### src/rtl/pe_row_requant.sv
// pe_row_requant: captures one row of signed PE accumulators in a single cycle,
// requantizes each column to a signed OUT_W value as
//   sat(round((acc * scale) >>> shift) + zero_point)
// and streams the results out one beat per cycle over valid/ready.
//
// Ports:
//   i_clk, i_arst        clock, asynchronous active-high reset
//   i_capture            capture pulse, honoured only while idle
//   i_acc                packed accumulators, column k at [k*ACC_W +: ACC_W]
//   i_scale, i_shift,
//   i_zero_point         requant config, latched together with i_acc
//   o_busy               a row is held or still draining
//   o_valid, i_ready     output handshake
//   o_data, o_index,
//   o_last               requantized value, its column, last-column flag
module pe_row_requant #(
  parameter int unsigned N_COLS  = 8,
  parameter int unsigned ACC_W   = 32,
  parameter int unsigned SCALE_W = 16,
  parameter int unsigned OUT_W   = 8
) (
  input  logic                      i_clk,
  input  logic                      i_arst,
  input  logic                      i_capture,
  input  logic [N_COLS*ACC_W-1:0]   i_acc,
  input  logic [SCALE_W-1:0]        i_scale,
  input  logic [5:0]                i_shift,
  input  logic [OUT_W-1:0]          i_zero_point,
  output logic                      o_busy,
  output logic                      o_valid,
  input  logic                      i_ready,
  output logic [OUT_W-1:0]          o_data,
  output logic [$clog2(N_COLS)-1:0] o_index,
  output logic                      o_last
);

  localparam int unsigned IDX_W  = $clog2(N_COLS);
  localparam int unsigned PROD_W = ACC_W + SCALE_W;
  // One extra bit so the rounding bias cannot overflow the largest product.
  localparam int unsigned RND_W  = PROD_W + 1;

  typedef enum logic [1:0] {StIdle, StDrain, StFlush} state_e;

  state_e                   state_q, state_d;
  logic [N_COLS*ACC_W-1:0]  row_q;
  logic [SCALE_W-1:0]       scale_q;
  logic [5:0]               shift_q;
  logic [OUT_W-1:0]         zp_q;
  logic [IDX_W-1:0]         issue_q;

  logic                     s1_valid_q;
  logic signed [PROD_W-1:0] s1_prod_q;
  logic [IDX_W-1:0]         s1_idx_q;
  logic                     s2_valid_q;
  logic signed [RND_W-1:0]  s2_val_q;
  logic [IDX_W-1:0]         s2_idx_q;

  logic                     advance;
  logic                     capture_fire;
  logic                     issue_fire;
  logic                     issue_last;
  logic                     last_hs;
  logic signed [ACC_W-1:0]  acc_sel;
  logic signed [PROD_W-1:0] prod;
  logic [5:0]               sh_c;
  logic signed [RND_W-1:0]  p_ext;
  logic signed [RND_W-1:0]  bias;
  logic signed [RND_W-1:0]  rounded;
  logic signed [RND_W-1:0]  zp_sum;
  logic [OUT_W-1:0]         sat_val;

  // A presented beat that is not accepted freezes the whole pipeline.
  assign advance      = !(o_valid && !i_ready);
  assign capture_fire = (state_q == StIdle) && i_capture;
  assign issue_fire   = (state_q == StDrain) && advance;
  assign issue_last   = (issue_q == IDX_W'(N_COLS - 1));
  assign last_hs      = o_valid && i_ready && o_last;

  always_comb begin
    state_d = state_q;
    unique case (state_q)
      StIdle:  if (i_capture) state_d = StDrain;
      StDrain: if (issue_fire && issue_last) state_d = StFlush;
      StFlush: if (last_hs) state_d = StIdle;
      default: state_d = StIdle;
    endcase
  end

  // S1 operand select and product.
  assign acc_sel = $signed(row_q[issue_q*ACC_W +: ACC_W]);
  assign prod    = acc_sel * $signed(scale_q);

  // S2 round half toward +inf, then arithmetic shift; shift 0 adds no bias.
  always_comb begin
    sh_c    = (shift_q > 6'(PROD_W - 1)) ? 6'(PROD_W - 1) : shift_q;
    p_ext   = {s1_prod_q[PROD_W-1], s1_prod_q};
    bias    = '0;
    if (sh_c != 6'd0) bias = RND_W'(1) << (sh_c - 6'd1);
    rounded = (p_ext + bias) >>> sh_c;
  end

  // S3 zero-point add and saturation.
  always_comb begin
    zp_sum  = s2_val_q + RND_W'($signed(zp_q));
    sat_val = zp_sum[OUT_W-1:0];
    if (zp_sum > $signed({{(RND_W-OUT_W+1){1'b0}}, {(OUT_W-1){1'b1}}})) begin
      sat_val = {1'b0, {(OUT_W-1){1'b1}}};
    end else if (zp_sum < $signed({{(RND_W-OUT_W+1){1'b1}}, {(OUT_W-1){1'b0}}})) begin
      sat_val = {1'b1, {(OUT_W-1){1'b0}}};
    end
  end

  always_ff @(posedge i_clk or posedge i_arst) begin
    if (i_arst) begin
      state_q <= StIdle;
      o_busy  <= 1'b0;
      row_q   <= '0;
      scale_q <= '0;
      shift_q <= '0;
      zp_q    <= '0;
      issue_q <= '0;
    end else begin
      state_q <= state_d;
      o_busy  <= (state_d != StIdle);
      if (capture_fire) begin
        row_q   <= i_acc;
        scale_q <= i_scale;
        shift_q <= i_shift;
        zp_q    <= i_zero_point;
        issue_q <= '0;
      end else if (issue_fire && !issue_last) begin
        issue_q <= issue_q + IDX_W'(1);
      end
    end
  end

  always_ff @(posedge i_clk or posedge i_arst) begin
    if (i_arst) begin
      s1_valid_q <= 1'b0;
      s1_prod_q  <= '0;
      s1_idx_q   <= '0;
      s2_valid_q <= 1'b0;
      s2_val_q   <= '0;
      s2_idx_q   <= '0;
      o_valid    <= 1'b0;
      o_data     <= '0;
      o_index    <= '0;
      o_last     <= 1'b0;
    end else if (advance) begin
      s1_valid_q <= issue_fire;
      s1_prod_q  <= prod;
      s1_idx_q   <= issue_q;
      s2_valid_q <= s1_valid_q;
      s2_val_q   <= rounded;
      s2_idx_q   <= s1_idx_q;
      o_valid    <= s2_valid_q;
      o_data     <= sat_val;
      o_index    <= s2_idx_q;
      o_last     <= s2_valid_q && (s2_idx_q == IDX_W'(N_COLS - 1));
    end
  end

endmodule

### config.mk
export PLATFORM = asap7
export DESIGN_NAME = pe_row_requant
export DESIGN_NICKNAME = d
export VERILOG_FILES = /design/src/rtl/pe_row_requant.sv
export SDC_FILE = /design/constraint.sdc
export NUM_CORES = 2
export LEC_CHECK = 0
export BUFFER_PORTS_ARGS = -buffer_cell BUFx2_ASAP7_75t_R
export CAP_MARGIN = 20
export CORE_ASPECT_RATIO = 1.1
export CORE_MARGIN = 1.5
export CORE_UTILIZATION = 57
export CORNER = TC
export DETAILED_ROUTE_END_ITERATION = 10
export PLACE_DENSITY = 0.8
export SETUP_SLACK_MARGIN = 10.0
export SLEW_MARGIN = 20
export SYNTH_ARGS = -nofsm -noshare
export SYNTH_HDL_FRONTEND = slang
export SYNTH_SLANG_ARGS = --single-unit
### constraint.sdc
# times in ps, capacitances in fF
create_clock -name i_clk -period 1240 [get_ports i_clk]
set_input_delay 124 -clock i_clk [delete_from_list [all_inputs] [get_ports i_clk]]
set_output_delay 124 -clock i_clk [all_outputs]
set_load 0.5 [all_outputs]
; ---- After elaboration in Yosys (flattened, before gate mapping)
; Cells that the tools add are included.
[classes]
addsub = 4
mul = 1
n_lt_le_gt_ge = 3
eq_ne = 4
shifts = 3
n_mux = 10
n_reduce_logical = 15
[ops]
columns = cell, count
row1 = variable part select 256 x 9 -> 32 bit, 1
row2 = adder 48 x 49 -> 49 bit, 1
row3 = adder 49 x 8 -> 49 bit, 1
row4 = "greater-than comparator 49 x 8 -> 1 bit, second input constant", 1
row5 = "< comparator 49 x 8 -> 1 bit, second input constant", 1
row6 = 2-to-1 mux 49 bit, 1
row7 = "<< shifter 1 x 6 -> 49 bit, first input constant", 1
row8 = >>> shifter 49 x 6 -> 49 bit, 1
row9 = multiplier 32 x 16 -> 48 bit, 1
row10 = 2-to-1 mux 8 bit, 2
row11 = logical AND 1 bit, 8
row12 = "equality test 3 bit, second input constant", 2
row13 = "greater-than comparator 6 bit, second input constant", 1
row14 = 2-to-1 mux 2 bit, 3
row15 = 2-to-1 mux 3 bit, 2
row16 = 2-to-1 mux 6 bit, 1
row17 = one-hot mux 2 bit (3 select lines), 1
row18 = nonzero test 6 bit, 1
row19 = "subtractor 6 x 1 -> 6 bit, second input constant", 1
row20 = nonzero test 2 bit, 2
row21 = "adder 3 x 1 -> 3 bit, second input constant", 1
row22 = logical NOT 1 bit, 3
row23 = "equality test 2 x 1 -> 1 bit, second input constant", 1
row24 = "equality test 2 bit, second input constant", 1
row25 = logical NOT 2 bit, 1
[word_totals]
reg_bits = 410
in_bits = 290
output_inout_bits = 14
wordCells = 57

; ---- Logic depth before layout (Yosys ltp)
[logic_depth]
word_depth = 8
depth_mapped = 35
mapped_depth_nobuf = 28

; ---- Worst setup path after synthesis
; OpenSTA, ideal clock, no wires.
[synth_timing]
path_type = register -> register
startpoint = reg issue_q[0]
endpoint = reg s1_prod_q[41]
setup_time_ps = 8.7
t_arrival_ps = 1144.1
required_ps = 1231.3
path_slack_ps = 87.1
path_stages_with_launch = 35
path_buffers = 8
period_less_slack_ps = 1152.9
path_cell_list = DFFASRHQNx1 BUFx6f BUFx3 BUFx3 BUFx3 BUFx2 BUFx2 BUFx2 OA211x2 OR3x1 NAND2x1 BUFx2 OR2x2 FAx1 FAx1 INVx1 FAx1 INVx1 FAx1 INVx1 FAx1 INVx1 FAx1 XOR2x2 AND2x2 AND3x1 INVx1 AO31x2 OA211x2 NOR3x1 AOI211x1 OA211x2 OA21x2 AND4x1 OR3x1
[synth_between]
elab_chain_len = 2
[synth_rtl]
columns = item, line_no
row1 = from (decl), 49  ; logic [IDX_W-1:0] issue_q;
row2 = from (signal assigned), 132  ; issue_q <= issue_q + IDX_W'(1);
row3 = variable part select 256 x 9 -> 32 bit, 90  ; assign acc_sel = $signed(row_q[issue_q*ACC_W +: ACC_W]);
row4 = multiplier 32 x 16 -> 48 bit, 91  ; assign prod = acc_sel * $signed(scale_q);
row5 = to (signal assigned), 151  ; s1_prod_q <= prod;
row6 = to (decl), 52  ; logic signed [PROD_W-1:0] s1_prod_q;
; Every way passes these cells.
; A chain may end at the register's enable or synchronous reset.

; ---- Worst setup path after layout
[layout_timing]
startpoint = reg issue_q[0]
endpoint = reg s1_prod_q[46]
; Same word-level chain as after synthesis.

==> impl_results.md <==
- DP HPWL: 13760 microns
- Area leader, netlist: DFFASRHQNx1
- Post-Syn Instances: around 5800
- # hold bufs at CTS: 0
- I/O Buffers: 303
- Minimum clock period: between 1000 and 1500 ps
- Finished Core Util: 0.6128
- I/O pins: 304
- First-pass GRT wire length: 25910 microns
- Synthesis-to-layout area growth: 6.837%
- DR pass1 iterations: 8
- Starting density of the core: 0.5736
- # DRC: 0
- Vias in the first global route: 47100
- CP max-delay cell: FAx1
- Commonest non-fill, non-tap cell in the layout: INVx1
- H-tree lvl count: 1
- Crit path top cell by count: FAx1
- Sequential fraction of the synthesis area: 0.2229
- Ys Warns: 1
- Row cnt: roughly 140
- Avg Vias per Cell: 7.906
- RSZ-0062 raised after global routing: yes
- Core Area: roughly 0.0012 sq mm
- CTS sink cnt: 409
- Worst-Skew Late Latency: 109 ps
- Slew Limit Headroom: 0.2482
- Prevailing post-synth register cell: DFFASRHQNx1
- Routed len/inst: 2.577 microns
- Layout Nets: 7038
- Die area: 0.001439 sq mm
- Failing checks: setup timing
- Hold Worst Slack: 27.47 ps
- FF+latch count, synth: 409
- Critical Path Max Stage Delay: 68 ps
- Hold Path Class: in2async
- GRT Resource Usage Total: 0.1391
- Final hold viol count: 0
- Root buf cell: BUFx8
- Max-Cap Viols: 0
- Largest net degree at the start of global routing: 155
- Fin worst setup slack: -17.74 ps
- Tcrit/Tclk final: 1.014
- Synthesized cell area: 695.5 sq um
- Top cell type's share of synthesized area: 0.2229
- Synth async-reset ratio: 1.000
- FF-to-FF Start: issue_q[0]$_DFFE_PP0P_
- Vias: 52540
- Syn Area/Cell: roughly 0.12 sq um
- Die Wd: roughly 36 microns
- Worst Clk Skew: between 15 and 20 ps
- Antenna cells: 0
- WP data arrival: 1336 ps
- Routed WL: 17130 microns
- Setup violators final: 6
- Synth top area cells: DFFASRHQNx1 22%, FAx1 13%, OA21x2 7.2%, NAND2x1 6.2%, INVx1 5.9%
- CTS Buf Count: 24
- Clock tree buffer depth: 3
- Crit. Startpoint: issue_q[0]$_DFFE_PP0P_
- CTS tree: built
- Placement Cell Area: 726.1 sq um
- Worst Path Required: ~1300 ps
- Crit path max fanout: 121
- Setup CP Type: reg2reg
- Share of cells above drive strength 1: 0.3564
- Setup crit end kind: flip-flop
- Setup crit start kind: flip-flop
- Commonest non-fill, non-tap cells in the layout: 939 x INVx1, 494 x OA21x2, 482 x NAND2x1, 457 x FAx1
- Antenna viol nets, final: 0
- Status: complete, but fails checks
- Worst-Margin Slew: 240.6 ps
- Fmax: just under 800 MHz
- Chip Height: 39.63 microns
- Post-route design area: 743.0 sq um
- Global route total overflow: 0
- Slew Limit Fails: 0
- RePlAce Congestion: 0.6593
- Initial DRC count: about 1600
- Synth unique cells: between 40 and 50
- Clk slew on worst S/H paths: about 21 ps
[per-stage QoR]
stage               setup slack [ps]  cells  TNS [ps]
floorplan                      87.15   6210         0
global route                   1.273   6645         0
detailed placement             66.95   6557         0
finish                        -17.74   6645    -68.28
CTS                            59.35   6599         0
global placement               95.45   6556         0
[final cells by class]
cell class	instances	area, sq um
Tap cell	338	9.856
Sequential cell	409	155.0
Multi-Input combinational cell	4078	472.3
Inverter	946	41.57
Clock buffer	30	7.932
Clock inverter	12	2.070
Timing Repair Buffer	423	36.35
Fill cell	6169	469.5
Tie cell	409	17.89
[state kept, by name (all words and copies together) (netlist names)]
name,cells
zp_q,8
s2_idx_q,3
o_index,3
issue_q,3
o_data,8
row_q,256
o_busy,1
o_last,1
s1_idx_q,3
s2_val_q,48
s1_prod_q,48
shift_q,6
s2_valid_q,1
state_q,2
s1_valid_q,1
o_valid,1
scale_q,16
[synth_stat cells, types with 53 or more instances]
| cell type | n |
|---|---|
| OA211x2 | 196 |
| OR3x1 | 199 |
| NAND2x1 | 492 |
| AND4x1 | 53 |
| OA21x2 | 494 |
| FAx1 | 457 |
| AO21x1 | 262 |
| NOR2x1 | 254 |
| AND2x2 | 199 |
| BUFx2 | 353 |
| AND3x1 | 242 |
| OR2x2 | 398 |
| INVx1 | 942 |
| XNOR2x2 | 226 |
| MAJx2 | 82 |
| DFFASRHQNx1 | 409 |
| OAI21x1 | 76 |
| XOR2x2 | 104 |
[kinds of logic after synthesis]
| logic type | share of synthesized area |
|---|---|
| other | 0.00006289 |
| xor gates and xnor gates | 0.07811 |
| and+or+nand+nor | 0.2549 |
| adders and majority gates | 0.1496 |
| DFF | 0.2229 |
| buffers and inverters | 0.09881 |
| AOI/OAI and AO/OA | 0.1956 |
[layer usage]
metal	wire length, microns	track usage
M4	2484	0.03800
M6	15	0.00008577
M7	13	0.0009599
M3	9033	0.3058
M5	592	0.02787
M2	4987	0.3031
[worst paths after layout]
path / end / slack (ps) / cells past startpoint
hold / removal: row_q[183]$_DFFE_PP0P_ / 27 / 2
setup / recovery: s1_prod_q[46]$_DFFE_PP0N_ / -18 / 30
hold reg to reg: o_valid$_DFFE_PP0N_ / 58 / 1
min in group i_clk: row_q[207]$_DFFE_PP0P_ / 38 / 2
max in group asynchronous: shift_q[5]$_DFFE_PP0P_ / 961 / 4
setup reg to reg: s1_prod_q[46]$_DFFE_PP0N_ / -18 / 30
[critical path: cells and delay by family (launching register included)]
kind,cells,cell delay [ps]
AOI/OAI and AO/OA,5,134
adders and majority gates,7,339
DFF,1,68
and+or+nand+nor,7,232
xor gates and xnor gates,2,51
buffers and inverters,9,286
[what timing repair did]
action,in CTS,in global routing
setup buffers,0,39
resized for setup,0,16
setup endpoints to repair,0,19
Power is left out: the tool's default activity adds up to more than one toggle a clock period on the data nets, which glitch-free logic cannot reach.
